`config.mk`:
```
export PLATFORM = asap7
export DESIGN_NAME = multi_debouncer
export DESIGN_NICKNAME = d
export VERILOG_FILES = /design/src/rtl/multi_debouncer_pkg.sv /design/src/rtl/debounce_channel.sv /design/src/rtl/multi_debouncer.sv
export SDC_FILE = /design/constraint.sdc
export NUM_CORES = 1
export LEC_CHECK = 0
export BUFFER_PORTS_ARGS = -buffer_cell BUFx2_ASAP7_75t_R
export CORE_ASPECT_RATIO = 1.2
export CORE_MARGIN = 1
export CORE_UTILIZATION = 38
export CORNER = WC
export DETAILED_ROUTE_END_ITERATION = 16
export GPL_TIMING_DRIVEN = 1
export SLEW_MARGIN = 40
export SYNTH_ARGS = -nofsm -noshare
export SYNTH_HDL_FRONTEND = slang
export SYNTH_SLANG_ARGS = --single-unit
export TNS_END_PERCENT = 50
```
`constraint.sdc`:
```
# times in ps, capacitances in fF
create_clock -name CLK -period 310 [get_ports CLK]
set_clock_uncertainty 15 [all_clocks]
set_input_delay 15.5 -clock CLK [delete_from_list [all_inputs] [get_ports CLK]]
set_output_delay 15.5 -clock CLK [all_outputs]
set_load 1 [all_outputs]
```
`src/rtl/multi_debouncer_pkg.sv`:
```
`default_nettype none
// +------------------------------------------------------------------+
// | multi_debouncer_pkg                                               |
// | Shared debouncer state encoding and channel mode constants.       |
// | Revision: 1.0                                                     |
// +------------------------------------------------------------------+
package multi_debouncer_pkg;

  typedef enum logic [1:0] {
    IDLE_LOW   = 2'b00,
    COUNT_HIGH = 2'b01,
    IDLE_HIGH  = 2'b10,
    COUNT_LOW  = 2'b11
  } deb_state_e;

  localparam logic MODE_LEVEL  = 1'b0;
  localparam logic MODE_TOGGLE = 1'b1;

  // The state is fully implied by the stable level and whether a count is running.
  function automatic deb_state_e deb_state(input logic level, input logic counting);
    return deb_state_e'({level, counting});
  endfunction

endpackage
`default_nettype wire

```
`src/rtl/debounce_channel.sv`:
```
`default_nettype none
// +------------------------------------------------------------------+
// | debounce_channel                                                  |
// | One button: 2-flop synchroniser, stable-tick qualifier, toggle    |
// | register and press/release pulses. LONG_PRESS_EN adds long-press. |
// | Revision: 1.0                                                     |
// +------------------------------------------------------------------+
module debounce_channel
  import multi_debouncer_pkg::*;
#(
  parameter int   STABLE_TICKS = 25,
  parameter int   CNT_WIDTH    = 5,
  parameter logic INVERT       = 1'b0
`ifdef LONG_PRESS_EN
  ,
  parameter int   LONG_TICKS   = 80
`endif
) (
  input  logic i_clk,
  input  logic i_rst_n,
  input  logic i_div_clk,
  input  logic i_btn,
  input  logic i_mode,
  output logic o_out,
  output logic o_press,
  output logic o_release
`ifdef LONG_PRESS_EN
  ,
  output logic o_long
`endif
);

  localparam logic [CNT_WIDTH-1:0] LAST_CNT = CNT_WIDTH'(STABLE_TICKS - 1);

  logic                 sync1_q, sync1_d;
  logic                 sync2_q, sync2_d;
  logic                 level_q, level_d;
  logic [CNT_WIDTH-1:0] cnt_q, cnt_d;
  logic                 toggle_q, toggle_d;
  logic                 press_q, press_d;
  logic                 rel_q, rel_d;
  logic                 sample;
  deb_state_e           state;

  always_comb begin
    sync1_d = i_btn;
    sync2_d = sync1_q;
    sample  = sync2_q ^ INVERT;
    state   = deb_state(level_q, cnt_q != '0);
    level_d = level_q;
    cnt_d   = cnt_q;
    press_d = 1'b0;
    rel_d   = 1'b0;
    if (i_div_clk) begin
      unique case (state)
        IDLE_LOW, IDLE_HIGH: begin
          if (sample != level_q) cnt_d = CNT_WIDTH'(1);
        end
        COUNT_HIGH, COUNT_LOW: begin
          if (sample == level_q) begin
            cnt_d = '0;
          end else if (cnt_q == LAST_CNT) begin
            level_d = sample;
            cnt_d   = '0;
            press_d = sample;
            rel_d   = ~sample;
          end else begin
            cnt_d = cnt_q + 1'b1;
          end
        end
      endcase
    end
    // Tracking the new level in level mode makes a later switch to toggle start from L.
    toggle_d = (i_mode == MODE_TOGGLE) ? (toggle_q ^ press_d) : level_d;
  end

  always_ff @(posedge i_clk) begin
    if (!i_rst_n) begin
      sync1_q  <= 1'b0;
      sync2_q  <= 1'b0;
      level_q  <= 1'b0;
      cnt_q    <= '0;
      toggle_q <= 1'b0;
      press_q  <= 1'b0;
      rel_q    <= 1'b0;
    end else begin
      sync1_q  <= sync1_d;
      sync2_q  <= sync2_d;
      level_q  <= level_d;
      cnt_q    <= cnt_d;
      toggle_q <= toggle_d;
      press_q  <= press_d;
      rel_q    <= rel_d;
    end
  end

  assign o_out     = (i_mode == MODE_TOGGLE) ? toggle_q : level_q;
  assign o_press   = press_q;
  assign o_release = rel_q;

`ifdef LONG_PRESS_EN
  localparam int LONG_W = $clog2(LONG_TICKS + 1);

  logic [LONG_W-1:0] long_cnt_q, long_cnt_d;
  logic              long_q, long_d;

  always_comb begin
    long_cnt_d = long_cnt_q;
    if (!level_q) begin
      long_cnt_d = '0;
    end else if (i_div_clk && (long_cnt_q != LONG_W'(LONG_TICKS))) begin
      long_cnt_d = long_cnt_q + 1'b1;
    end
    long_d = (long_cnt_d == LONG_W'(LONG_TICKS - 1)) &&
             (long_cnt_q != LONG_W'(LONG_TICKS - 1));
  end

  always_ff @(posedge i_clk) begin
    if (!i_rst_n) begin
      long_cnt_q <= '0;
      long_q     <= 1'b0;
    end else begin
      long_cnt_q <= long_cnt_d;
      long_q     <= long_d;
    end
  end

  assign o_long = long_q;
`endif

endmodule
`default_nettype wire

```
`src/rtl/multi_debouncer.sv`:
```
`default_nettype none
// +------------------------------------------------------------------+
// | multi_debouncer                                                   |
// | N independent button debouncers sharing one DIV_CLK sample tick.  |
// | Optional LONG_PRESS_EN adds LONG_TICKS and the LONG output.       |
// | Revision: 1.0                                                     |
// +------------------------------------------------------------------+
module multi_debouncer
  import multi_debouncer_pkg::*;
#(
  parameter int                  CHANNELS     = 5,
  parameter int                  STABLE_TICKS = 25,
  parameter int                  CNT_WIDTH    = 5,
  parameter logic [CHANNELS-1:0] INVERT_MASK  = {CHANNELS{1'b0}}
`ifdef LONG_PRESS_EN
  ,
  parameter int                  LONG_TICKS   = 80
`endif
) (
  input  logic                CLK,
  input  logic                RESET_N,
  input  logic                DIV_CLK,
  input  logic [CHANNELS-1:0] IN,
  input  logic [CHANNELS-1:0] MODE,
  output logic [CHANNELS-1:0] OUT,
  output logic [CHANNELS-1:0] PRESS,
  output logic [CHANNELS-1:0] RELEASE
`ifdef LONG_PRESS_EN
  ,
  output logic [CHANNELS-1:0] LONG
`endif
);

  for (genvar g = 0; g < CHANNELS; g++) begin : g_chan
    debounce_channel #(
      .STABLE_TICKS (STABLE_TICKS),
      .CNT_WIDTH    (CNT_WIDTH),
      .INVERT       (INVERT_MASK[g])
`ifdef LONG_PRESS_EN
      ,
      .LONG_TICKS   (LONG_TICKS)
`endif
    ) u_chan (
      .i_clk     (CLK),
      .i_rst_n   (RESET_N),
      .i_div_clk (DIV_CLK),
      .i_btn     (IN[g]),
      .i_mode    (MODE[g]),
      .o_out     (OUT[g]),
      .o_press   (PRESS[g]),
      .o_release (RELEASE[g])
`ifdef LONG_PRESS_EN
      ,
      .o_long    (LONG[g])
`endif
    );
  end

endmodule
`default_nettype wire

```
# Word-level counts from Yosys, hierarchy flattened
# Cells that the tools add are included.
# word_totals
in_bits	13
out_inout_bits	15
ff_bits	55
elab_cells	197
# classes
add_sub_neg	5
n_reduce_logical	30
n_eq_ne	35
bitwise	22
n_mux	70
# ops
cell	count
2-to-1 mux 5 bit	15
2-to-1 mux 1 bit	50
case mux 5 bit (2 select lines)	5
adder 5 x 1 -> 5 bit, second input constant	5
== test 5 bit, second input constant	5
nonzero test 5 bit	5
OR reduction 5 bit	5
== test 2 bit, second input constant	10
OR reduction 2 bit	10
inverter 1 bit	17
== test 2 x 1 -> 1 bit, second input constant	5
zero test 2 bit	5
!= test 2 x 1 -> 1 bit, second input constant	5
AND reduction 2 bit	5
== test 1 bit	5
!= test 1 bit	5
XOR 1 bit	5

# Depth between registers and ports, before layout
# Gate-level depths: netlist (run 1).
# logic_depth
depth_word	7
mapped_depth	6
depth_no_buf	4

# Hierarchy
# A second synthesis (run 1) with hierarchy kept.
# hier_totals
hier_cells	325
hier_area_um2	43.886
# modules_own_cells
module	cells_each	area_each_um2	seq_area_each_um2	n_inst
debounce_channel	65	8.777	3.208	5

# Worst setup path before layout (run 1)
# OpenSTA, ideal clock, no wires.
# synth_timing
kind	flip-flop to flip-flop
from	reg g_chan[0].u_chan.cnt_q[2]
to	reg g_chan[0].u_chan.toggle_q
path_stages_with_launch	5
path_slack_ps	-43.3
n_path_buf	0
setup_time_ps	28.8
arrival_time_ps	309.5
t_required_ps	266.2
path_cell_list	DFFHQNx1 > AND3x2 > AND4x1 > AND2x2 > OA31x2
# synth_between
elab_chain_cells	7
# synth_lines
item	line_no	text
from (decl)	debounce_channel.sv:38	logic [CNT_WIDTH-1:0] cnt_q, cnt_d;
from (signal assigned)	debounce_channel.sv:90	cnt_q <= cnt_d;
== test 5 bit or nonzero test 5 bit (tied branches)	debounce_channel.sv:62, debounce_channel.sv:49	
2-to-1 mux 1 bit, or another cell as far along	debounce_channel.sv:62	end else if (cnt_q == LAST_CNT) begin
2-to-1 mux 1 bit or OR reduction 2 bit (tied branches)	debounce_channel.sv:60, debounce_channel.sv:55	
2-to-1 mux 1 bit	debounce_channel.sv:55	unique case (state)
2-to-1 mux 1 bit	debounce_channel.sv:54	if (i_div_clk) begin
XOR 1 bit	debounce_channel.sv:74	toggle_d = (i_mode == MODE_TOGGLE) ? (toggle_q ^ press_d) : level_d;
2-to-1 mux 1 bit *	debounce_channel.sv:74	
to (signal assigned)	debounce_channel.sv:91	toggle_q <= toggle_d;
to (decl)	debounce_channel.sv:39	logic toggle_q, toggle_d;
# Every way passes the cells marked *; elsewhere a longest branch is shown, timed or not.
# A chain may end at the register's enable or synchronous reset.

# Worst setup path in the final report (run 1)
# layout_timing
from	reg g_chan[1].u_chan.cnt_q[2]
to	reg g_chan[1].u_chan.toggle_q
# layout_between
elab_chain_cells	7
# layout_lines
item	line_no
from (decl)	debounce_channel.sv:38
from (signal assigned)	debounce_channel.sv:90
== test 5 bit or nonzero test 5 bit (tied branches)	debounce_channel.sv:62, debounce_channel.sv:49
2-to-1 mux 1 bit, or another cell as far along	debounce_channel.sv:62
2-to-1 mux 1 bit or OR reduction 2 bit (tied branches)	debounce_channel.sv:60, debounce_channel.sv:55
2-to-1 mux 1 bit	debounce_channel.sv:55
2-to-1 mux 1 bit	debounce_channel.sv:54
XOR 1 bit	debounce_channel.sv:74
2-to-1 mux 1 bit *	debounce_channel.sv:74
to (signal assigned)	debounce_channel.sv:91
to (decl)	debounce_channel.sv:39
# Marks and branches as above.

==> impl_metrics.toml, run 1 <==
[timing]
post-route-min-period_ps = 325
setup_viol_count_final = 26
timing_max_transition_violations_final = 0
grt_setup_unrepaired = "true"
worstMarginPinSlew_ps = 82.2
tns_ps = -151
achievable-frequency_mhz = 3080
final.period_utilization = 1.05
finalHoldViolations = 0
finalHoldWorstSlack_ps = 11.0
min_setup_slack_post_route_ps = -14.6
max_slew_margin = 0.743

[min_path]
min_delay_path_depth = 5
min-delay-path-class = "in -> reg"

[synth]
ys_seq_elements = 55
synth-main-ff-cell = "DFFHQNx1"
netlist_top_cells_area = "DFFHQNx1 (35%), OA21x2 (5.6%), AND3x1 (5.4%)"
yosys.cell_types.count = 39
ys_seq_area_frac = 0.353
synthesis.nets = 385
post_synth_instance_area_um2 = 45.4
fraction_of_post_synthesis_cell_area_in_the_top_cell_type_by_area = 0.353
synthCells = 372
yosys_warnings = 1
synthesis.area_per_instance_um2 = 0.122
postSynth.asyncResetShare = 0
post-synth-top-area-cell = "DFFHQNx1"

[cts]
clk-insertion-delay-late_ps = 88
cts.reportedPaths.clkPinSlew_ps = 48
cts.sinks = 55
tritoncts.num_buffers = 5
cts.path.max_buffers = 2
ctsHtreeMaxLevel = 2
cts.root.buffer_cell = "BUFx4"
tritoncts = "built"

[detailed_routing]
avgRoutedWirePerCell_um = 1.39
drt-initial-drc-count = 66
vias_per_cell = 5.93
overall_via_count_from_detail_route = 3460
remaining_drc_errors = 0
drt_pass1_iterations = 2
detail_route.wirelength_um = 811
drtAntennaViolNets = 0

[floorplanning]
placementRows = 44
core_area_um2 = 118
fp.dieW_um = 12.0
io_pins = 28
die_area_um2 = 167
floorplan.initialDensity = 0.385
chip_height_um = 14.0

[place]
placement.io_buffers = 27
worst_case_setup_slack_after_placement_ps = -12.9
detailed_place_hpwl_um = 568
gp_congestion = 0.526
place_inst = 517

[power]
cellLeakagePower_nw = 868
vdd_ir_drop_max_uv = 2670
power.total_uw = 285
pwr_density_cell_mw_per_mm2 = 4860

[grt]
grt_max_degree = 21
grt_overflow_total = 0
first_global_vias = 3309
grt_first_pass_wirelength_mm = 1.37
grt_util_all_layers = 0.0608

[layout]
multi_input_area_um2 = 24.7
stdcell_count = 583
antenna_cells_inserted = 0
fill_cell_instance_count_of_the_final_layout = 646
nNetsFinal = 507
final-seq-area_um2 = 16.0
drive_above_1_share = 0.511
syn_to_final_growth_pct = 29.0

[worst_setup_path]
cp_data_arrival_time_ps = 375
worstSetupPathType = "reg -> reg"
worst-path-max-fanout = 4
cp-start-kind = "flip-flop"
critical_path_rt_ps = 361
worstRegToRegCells = 4
worst_setup_path_end_kind = "flip-flop"

[run_status]
violations_in_the_final_reports = "negative setup slack"
status = "finished, violations left"

[job]
max_cap_viols = 0
## synthesized netlist by cell type, drive strengths merged (4+ instances only)
library cell	number
AND2	26
AND3	30
AND4	14
AND5	10
AO21	26
AOI21	4
BUF	37
DFFHQN	55
INV	53
NAND2	8
NOR2	27
NOR3	5
OA21	25
OA211	5
OA31	4
OAI21	6
OR2	5
OR3	5
OR4	4
XNOR2	4
XOR2	6
## cells by family (layout without fill, tap and decap cells)
kind of cell / count (synthesis) / after routing / synth area share
buffers and inverters: 90 / 213 / 0.119
and+or+nand+nor: 137 / 137 / 0.291
DFF: 55 / 55 / 0.353
AOI/OAI and AO/OA: 80 / 80 / 0.201
xor gates and xnor gates: 10 / 10 / 0.0360
## critical path: stages (launching register included)
cell,delay [ps]
DFFHQNx1,105
AND3x4,53
AND4x2,58
AND2x2,34
OA31x2,36
## layout make-up
cell class / count / area share
timing repair buffer: 152 / 0.207
clock buffer: 6 / 0.00996
clock inverter: 2 / 0.00249
multi-input combinational: 227 / 0.422
tap: 88 / 0.0438
inverter: 53 / 0.0411
sequential: 55 / 0.274
## per-stage QoR
step,instance area (µm²),utilization
2_1_floorplan,46.1,-
3_3_place_gp,52.9,0.448
3_5_place_dp,52.9,0.448
4_1_cts,57.7,0.489
5_1_grt,58.6,0.496
6_report,58.6,0.496
## report_power, final
group | internal (mW) | switching, mW
sequential | 0.166 | 0.00174
combinational | 0.0197 | 0.0166
clock | 0.0277 | 0.0524
total | 0.213 | 0.0707
## layout by cell type, fill, tap and decap left out, drive strengths merged
| cell | instances |
|---|---|
| BUF | 158 |
| DFFHQN | 55 |
| INV | 55 |
| AND3 | 30 |
| NOR2 | 27 |
| AND2 | 26 |
| AO21 | 26 |
| OA21 | 25 |
| AND4 | 14 |
| AND5 | 10 |
| NAND2 | 8 |
| XOR2 | 6 |
| OAI21 | 6 |
| OR3 | 5 |
| OA211 | 5 |
| NOR3 | 5 |
| OR2 | 5 |
| OR4 | 4 |
| AOI21 | 4 |
| OA31 | 4 |
| XNOR2 | 4 |
| AOI211 | 3 |
| AOI22 | 3 |
| OR5 | 2 |
| NAND3 | 1 |
| AO221 | 1 |
| AO32 | 1 |
| AOI221 | 1 |
| AO31 | 1 |
## repair_timing
action                     in CTS  in global routing
gates resized for setup        25                 12
hold buffers                   25                  1
pin swaps                      21                 25
hold endpoints to repair       21                  1
gates cloned                    0                  0
setup buffers                  25                  8
setup endpoints to repair      28                 40
## flip-flops by register name, indices dropped and copies added (netlist names)
name / count
g_chan.u_chan.toggle_q: 5
g_chan.u_chan.sync1_q: 5
g_chan.u_chan.o_release: 5
g_chan.u_chan.cnt_q: 25
g_chan.u_chan.sample: 5
g_chan.u_chan.level_q: 5
g_chan.u_chan.o_press: 5
## path summary, 6_finish.rpt
kind	startpoint	endpoint	slack, ps
setup / recovery	g_chan[1].u_chan.cnt_q[2]$_SDFFE_PN0P_	g_chan[1].u_chan.toggle_q$_SDFF_PN0_	-15
hold / removal	MODE[0]	g_chan[0].u_chan.toggle_q$_SDFF_PN0_	11
hold reg to reg	g_chan[1].u_chan.sync1_q$_SDFF_PN0_	g_chan[1].u_chan.sample$_SDFF_PN0_	75
setup reg to reg	g_chan[1].u_chan.cnt_q[2]$_SDFFE_PN0P_	g_chan[1].u_chan.toggle_q$_SDFF_PN0_	-15
## metal layers
metal	track usage	part of all wire	vias to the layer above	wire, µm
M1	-	-	1482	-
M2	0.131	0.42	1847	339
M4	0.0159	0.054	15	44
M6	0	0	0	0
M3	0.129	0.51	116	410
M5	0.0164	0.020	0	16
M7	0	0	-	0
No activity file was read; power rests on OpenSTA's default activity.
==> run 2, diff against run 1 <==
--- a/config.mk
+++ b/config.mk
@@ -5,6 +5,7 @@
 export SDC_FILE = /design/constraint.sdc
 export NUM_CORES = 1
 export LEC_CHECK = 0
+export ABC_AREA = 1
 export BUFFER_PORTS_ARGS = -buffer_cell BUFx2_ASAP7_75t_R
 export CORE_ASPECT_RATIO = 1.2
 export CORE_MARGIN = 1
==> impl_metrics.toml, run 2 <==
[layout]
drive_above_1_share = 0.473
top_register = "g_chan.u_chan.cnt_q"
stdcell_count = 627
fill_cell_instance_count_of_the_final_layout = 670
finalInstanceArea_um2 = 66.4
syn_to_final_growth_pct = 31.7
layout.cells.most_common = "BUFx2"
largest_register_ffs = 25
layout_common_cells = "BUFx2 (112), DFFHQNx1 (55), INVx1 (54), NOR2x1 (44), AOI21x1 (28)"
antenna_cells_inserted = 0
nNetsFinal = 547

[floorplanning]
placementRows = 46
fp.dieW_um = 12.5
chip_height_um = 14.6
floorplan.initialDensity = 0.387
core_area_um2 = 130
io_pins = 28
die_area_um2 = 183

[synth]
synth-main-ff-cell = "DFFHQNx1"
netlist_top_cells_area = "DFFHQNx1 (32%), NOR2x1 (9.2%), NAND3x1 (7.6%)"
fraction_of_post_synthesis_cell_area_in_the_top_cell_type_by_area = 0.318
synthesis.nets = 418
postSynth.asyncResetShare = 0
synth.top_cells.by_count = "INVx1 (57), DFFHQNx1 (55), NOR2x1 (53)"
post_synth_instance_area_um2 = 50.4
synthCells = 405
ys_seq_area_frac = 0.318
yosys.cell_types.count = 28
ys_seq_elements = 55
yosys_warnings = 1
synth.most_common_cell = "INVx1"
synthesis.area_per_instance_um2 = 0.124
post-synth-top-area-cell = "DFFHQNx1"

[timing]
final.period_utilization = 1.08
setup_viol_count_final = 38
worstMarginPinSlew_ps = 132
min_setup_slack_post_route_ps = -26.0
timing_max_transition_violations_final = 0
max_slew_margin = 0.587
grt_setup_unrepaired = "true"
finalHoldViolations = 0
post-route-min-period_ps = 336
achievable-frequency_mhz = 2980

[worst_setup_path]
worstRegToRegCells = 6
cpLargestDelayFamily = "flip-flops"
crit_path_max_incr_delay_ps = 108
critical_path.cell_chain = "NAND3x2 > NOR2x2 > AOI21x1 > BUFx6f > NAND3x2 > AOI21x1"
worst-path-max-fanout = 5
critical_path_rt_ps = 366
worstSetupPathType = "reg -> reg"
cp-start-kind = "flip-flop"
critical_path_depth_in_cells = 6
cp_data_arrival_time_ps = 392
r2r_slack_ps = -26
crit_slowest_cell = "DFFHQNx1"
r2r-end = "g_chan[2].u_chan.cnt_q[3]$_SDFFE_PN0P_"
worst_setup_path_end_kind = "flip-flop"
worst_r2r_startpoint = "g_chan[2].u_chan.cnt_q[1]$_SDFFE_PN0P_"
critical_path.n_buffers_inverters = 1

[grt]
grt_util_all_layers = 0.0624
grt_first_pass_wirelength_mm = 1.47
grt_max_degree = 32
grt_overflow_total = 0
first_global_vias = 3485

[detailed_routing]
drtAntennaViolNets = 0
drt-initial-drc-count = 41
drt_pass1_iterations = 2
remaining_drc_errors = 0
detail_route.wirelength_um = 841
vias_per_cell = 5.44
avgRoutedWirePerCell_um = 1.34
overall_via_count_from_detail_route = 3411

[cts]
cts.sinks = 55
cts.reportedPaths.clkPinSlew_ps = 52
cts.path.max_buffers = 2
tritoncts.num_buffers = 5
tritoncts = "built"
cts.root.buffer_cell = "BUFx4"
ctsHtreeMaxLevel = 2
clk-insertion-delay-late_ps = 91

[run_status]
status = "finished, violations left"
violations_in_the_final_reports = "negative setup slack"

[power]
cellLeakagePower_nw = 907
cell_internal_pwr_uw = 259
switchingPower_uw = 105
share_comb_of_total_power = 0.220
vdd_ir_drop_max_uv = 4450
pwr_density_cell_mw_per_mm2 = 5500
power_frac_clock = 0.304
share_seq_of_total_power = 0.476
switching_share = 0.289

[min_path]
min_delay_path_depth = 5
min-delay-path-class = "in -> reg"
worst_hold_path.endpoint = "g_chan[4].u_chan.cnt_q[1]$_SDFFE_PN0P_"
hold_path_startpoint = "DIV_CLK"

[place]
gp_congestion = 0.521
post_dp_cell_area_um2 = 59.4
detailed_place_hpwl_um = 619
placement.io_buffers = 27
place_inst = 577

[job]
max_cap_viols = 0
-- run 2: cell count changes after synthesis, moves of 14 or more --
cell / previous run / this run
NOR2x1: 27 / 53
AOI21x1: 4 / 28
NAND3x1: 1 / 24
AND3x1: 28 / 6
NAND2x1: 8 / 29
AO21x1: 25 / 8
OAI21x1: 6 / 21
AND4x1: 14 / 0
OA21x2: 25 / 11
-- run 2: metrics by stage --
stage / hold WS (ps) / worst slack, ps / TNS (ps) / util / power [mW]
final: 5.72 / -26.0 / -566 / 0.510 / 0.365
after floorplan: 10.1 / -65.1 / -887 / - / 0.225
after global placement: 35.7 / -20.6 / -452 / 0.457 / 0.247
after CTS: 4.42 / -28.6 / -654 / 0.501 / 0.365
after global routing: 1.12 / -36.5 / -1044 / 0.510 / 0.378
after detailed placement: 35.9 / -23.5 / -480 / 0.457 / 0.247
-- run 2: area by class of cell --
type	instances	area, µm²	share of cell area
tap	92	2.68	0.0404
multi-input combinational	257	31.0	0.467
clock inverter	2	0.204	0.00308
inverter	63	2.97	0.0448
timing repair buffer	152	12.5	0.188
sequential	55	16.0	0.242
clock buffer	6	0.948	0.0143
-- run 2: cells by family after synthesis --
group	count (synthesis)	synth area share
DFF	55	0.318
buffers and inverters	93	0.109
and+or+nand+nor	173	0.370
xor gates and xnor gates	10	0.0318
AOI/OAI and AO/OA	74	0.170
-- run 2: layer usage --
layer | global-route usage | routed length [µm] | vias to the layer above
M5 | 0.0166 | 17 | 0
M1 | - | - | 1514
M6 | 0 | 0 | 0
M3 | 0.131 | 440 | 63
M2 | 0.131 | 337 | 1819
M7 | 0 | 0 | -
M4 | 0.0231 | 46 | 15
-- run 2: worst min-delay path, stage by stage --
cell and delay [ps]:
BUFx2 23, BUFx2 36, NAND2x2 22, OR3x1 27, AOI21x1 14
-- run 2: how the worst max path moves through the flow --
stage	startpoint	slack, ps	to
detailed placement	g_chan[2].u_chan.cnt_q[0]$_SDFFE_PN0P_	-23	g_chan[2].u_chan.cnt_q[2]$_SDFFE_PN0P_
CTS	g_chan[4].u_chan.level_q$_SDFF_PN0_	-29	OUT[4]
global route	g_chan[4].u_chan.cnt_q[1]$_SDFFE_PN0P_	-36	g_chan[4].u_chan.cnt_q[3]$_SDFFE_PN0P_
finish	g_chan[2].u_chan.cnt_q[1]$_SDFFE_PN0P_	-26	g_chan[2].u_chan.cnt_q[3]$_SDFFE_PN0P_
floorplan	g_chan[3].u_chan.cnt_q[0]$_SDFFE_PN0P_	-65	g_chan[3].u_chan.cnt_q[0]$_SDFFE_PN0P_
global placement	g_chan[4].u_chan.cnt_q[1]$_SDFFE_PN0P_	-21	g_chan[4].u_chan.cnt_q[0]$_SDFFE_PN0P_
-- run 2: what timing repair did --
action | in CTS | in global routing
hold endpoints to repair | 28 | 0
setup endpoints to repair | 41 | 43
gates cloned | 0 | 0
pin swaps | 37 | 21
resized for setup | 38 | 16
setup buffers | 7 | 3
hold buffers | 32 | 0
-- run 2: power groups by stage --
stage                     Clock [mW]  Combinational (mW)  Sequential [mW]
after floorplan                    0              0.0445            0.181
after global placement             0              0.0659            0.181
after detailed placement           0              0.0661            0.181
after CTS                      0.114              0.0777            0.174
after global routing           0.119              0.0844            0.174
final                          0.111              0.0804            0.174
==> run 3, diff against run 2 <==
--- a/config.mk
+++ b/config.mk
@@ -13,6 +13,7 @@
 export CORNER = WC
 export DETAILED_ROUTE_END_ITERATION = 16
 export GPL_TIMING_DRIVEN = 1
+export SETUP_SLACK_MARGIN = 15.0
 export SLEW_MARGIN = 40
 export SYNTH_ARGS = -nofsm -noshare
 export SYNTH_HDL_FRONTEND = slang
==> impl_metrics.toml, run 3 (synthesized netlist as in run 2, its figures left out) <==
[grt]
first_global_vias = 3541
grt_util_all_layers = 0.0618
grt_max_degree = 32
grt_first_pass_wirelength_mm = 1.47
grt_overflow_total = 0

[timing]
max_slew_margin = 0.464
finalHoldViolations = 0
grt_setup_unrepaired = "true"
timing_max_transition_violations_final = 0
tns_ps = -600
worstMarginPinSlew_ps = 171
post-route-min-period_ps = 340
achievable-frequency_mhz = 2940
setup_viol_count_final = 40
min_setup_slack_post_route_ps = -29.9
final.period_utilization = 1.10

[detailed_routing]
dr_wl_m4_um = 46
drt_pass1_iterations = 2
overall_via_count_from_detail_route = 3483
detail_route.wirelength_um = 844
wl_m3_um = 440
remaining_drc_errors = 0
drtAntennaViolNets = 0
avgRoutedWirePerCell_um = 1.34
vias_per_cell = 5.54
drt-initial-drc-count = 66
m2_length_um = 340

[floorplanning]
fp.dieW_um = 12.5
chip_height_um = 14.6
floorplan.initialDensity = 0.387
io_pins = 28
placementRows = 46
die_area_um2 = 183
core_area_um2 = 130

[place]
gp_congestion = 0.552
placement.io_buffers = 27
place_inst = 579
detailed_place_hpwl_um = 639

[worst_setup_path]
cp-start-kind = "flip-flop"
critPathMostFrequentCell = "NAND2x1"
cpLargestDelayFamily = "flip-flops"
worst_setup_path_end_kind = "flip-flop"
crit_start = "g_chan[4].u_chan.sample$_SDFF_PN0_"
cp_data_arrival_time_ps = 393
crit_path_max_incr_delay_ps = 104
worst_r2r_startpoint = "g_chan[4].u_chan.sample$_SDFF_PN0_"
crit_slowest_cell = "DFFHQNx1"
r2r_slack_ps = -30
worst-path-max-fanout = 4
r2r-end = "g_chan[4].u_chan.cnt_q[4]$_SDFFE_PN0P_"
critical_path_rt_ps = 363
critical_path.n_buffers_inverters = 2
worstRegToRegCells = 8
critical_path.cell_chain = "INVx2 > NAND2x1 > NAND2x1 > NAND2x1 > BUFx3 > NOR2x1 > OAI21x1 > AOI21x1"
worstSetupPathType = "reg -> reg"

[power]
pwr_density_cell_mw_per_mm2 = 5230
power_frac_clock = 0.260
switchingPower_uw = 96.5
share_seq_of_total_power = 0.508
cell_internal_pwr_uw = 245
cellLeakagePower_nw = 899
vdd_ir_drop_max_uv = 2120
share_comb_of_total_power = 0.232
switching_share = 0.282

[layout]
multi_input_area_um2 = 30.2
layout.cells.most_common = "BUFx2"
nNetsFinal = 550
final-seq-area_um2 = 16.0
fill_cell_instance_count_of_the_final_layout = 673
largest_register_ffs = 25
drive_above_1_share = 0.467
syn_to_final_growth_pct = 30.0
stdcell_count = 629
layout_common_cells = "BUFx2 (112), DFFHQNx1 (55), INVx1 (51), NOR2x1 (43), BUFx3 (30)"
antenna_cells_inserted = 0
top_register = "g_chan.u_chan.cnt_q"

[run_status]
status = "finished, violations left"
violations_in_the_final_reports = "negative setup slack"

[min_path]
min_delay_path_depth = 5
min-delay-path-class = "in -> reg"
hold_path_startpoint = "MODE[4]"
worst_hold_path.endpoint = "g_chan[4].u_chan.toggle_q$_SDFF_PN0_"

[cts]
ctsHtreeMaxLevel = 2
cts.sinks = 55
tritoncts.num_buffers = 5
clk-insertion-delay-late_ps = 86
cts.path.max_buffers = 2
cts.root.buffer_cell = "BUFx4"
cts.reportedPaths.clkPinSlew_ps = 44
tritoncts = "built"

[job]
max_cap_viols = 0
-- run 3: cell types whose count changed in the layout (fill, tap and decap cells not counted), sizes merged --
cell,change
BUF,+4
INV,-2
-- run 3: metal layers --
metal / share of wire / global-route usage / vias to the layer above
M1: - / - / 1523
M2: 0.40 / 0.130 / 1862
M3: 0.52 / 0.133 / 83
M4: 0.055 / 0.0186 / 15
M5: 0.019 / 0.0166 / 0
M6: 0 / 0 / 0
M7: 0 / 0 / -
-- run 3: worst max-delay path by stage --
stage                                              to  slack [ps]  cells past startpoint
6_report       g_chan[4].u_chan.cnt_q[4]$_SDFFE_PN0P_         -30                      8
5_1_grt        g_chan[4].u_chan.cnt_q[4]$_SDFFE_PN0P_         -40                      8
4_1_cts        g_chan[4].u_chan.cnt_q[3]$_SDFFE_PN0P_         -28                      7
3_5_place_dp   g_chan[3].u_chan.cnt_q[4]$_SDFFE_PN0P_         -29                      6
3_3_place_gp   g_chan[4].u_chan.cnt_q[0]$_SDFFE_PN0P_         -21                      7
2_1_floorplan  g_chan[3].u_chan.cnt_q[0]$_SDFFE_PN0P_         -65                      6
-- run 3: layout make-up --
type,instances,area share
clock buffers,7,0.0127
well taps,92,0.0410
repair buffers,155,0.193
inverters,63,0.0467
multi-input cells,257,0.462
flip-flops and latches,55,0.245
-- run 3: power groups by stage --
stage / registers, mW / clock network [mW] / logic, mW
after CTS: 0.174 / 0.0918 / 0.0782
after floorplan: 0.181 / 0 / 0.0445
after detailed placement: 0.181 / 0 / 0.0665
final: 0.174 / 0.0891 / 0.0794
after global routing: 0.174 / 0.0965 / 0.0836
after global placement: 0.181 / 0 / 0.0660
-- run 3: worst min-delay path, stage by stage --
cell and delay [ps]:
BUFx2 23, BUFx2 29, BUFx2 31, OAI21x1 17, NOR2x1 14
-- run 3: metrics by stage --
step                setup WS, ps  hold slack (ps)  total power, mW  utilization  cell area (µm²)
floorplan                  -65.1             10.1            0.225            -             50.4
global placement           -21.2             35.9            0.247        0.459             59.7
detailed placement         -28.7             36.3            0.248        0.459             59.7
CTS                        -27.8             1.38            0.344        0.498             64.8
global route               -40.4             2.47            0.354        0.503             65.5
finish                     -29.9             3.57            0.342        0.503             65.5
-- run 3: what timing repair did --
item / 4_1_cts / 5_1_grt
endpoints found under the setup margin: 46 / 48
pin swaps: 28 / 21
endpoints found under the hold margin: 14 / 0
gates cloned: 0 / 0
hold buffers: 30 / 0
gates resized for setup: 33 / 12
setup buffers: 13 / 0
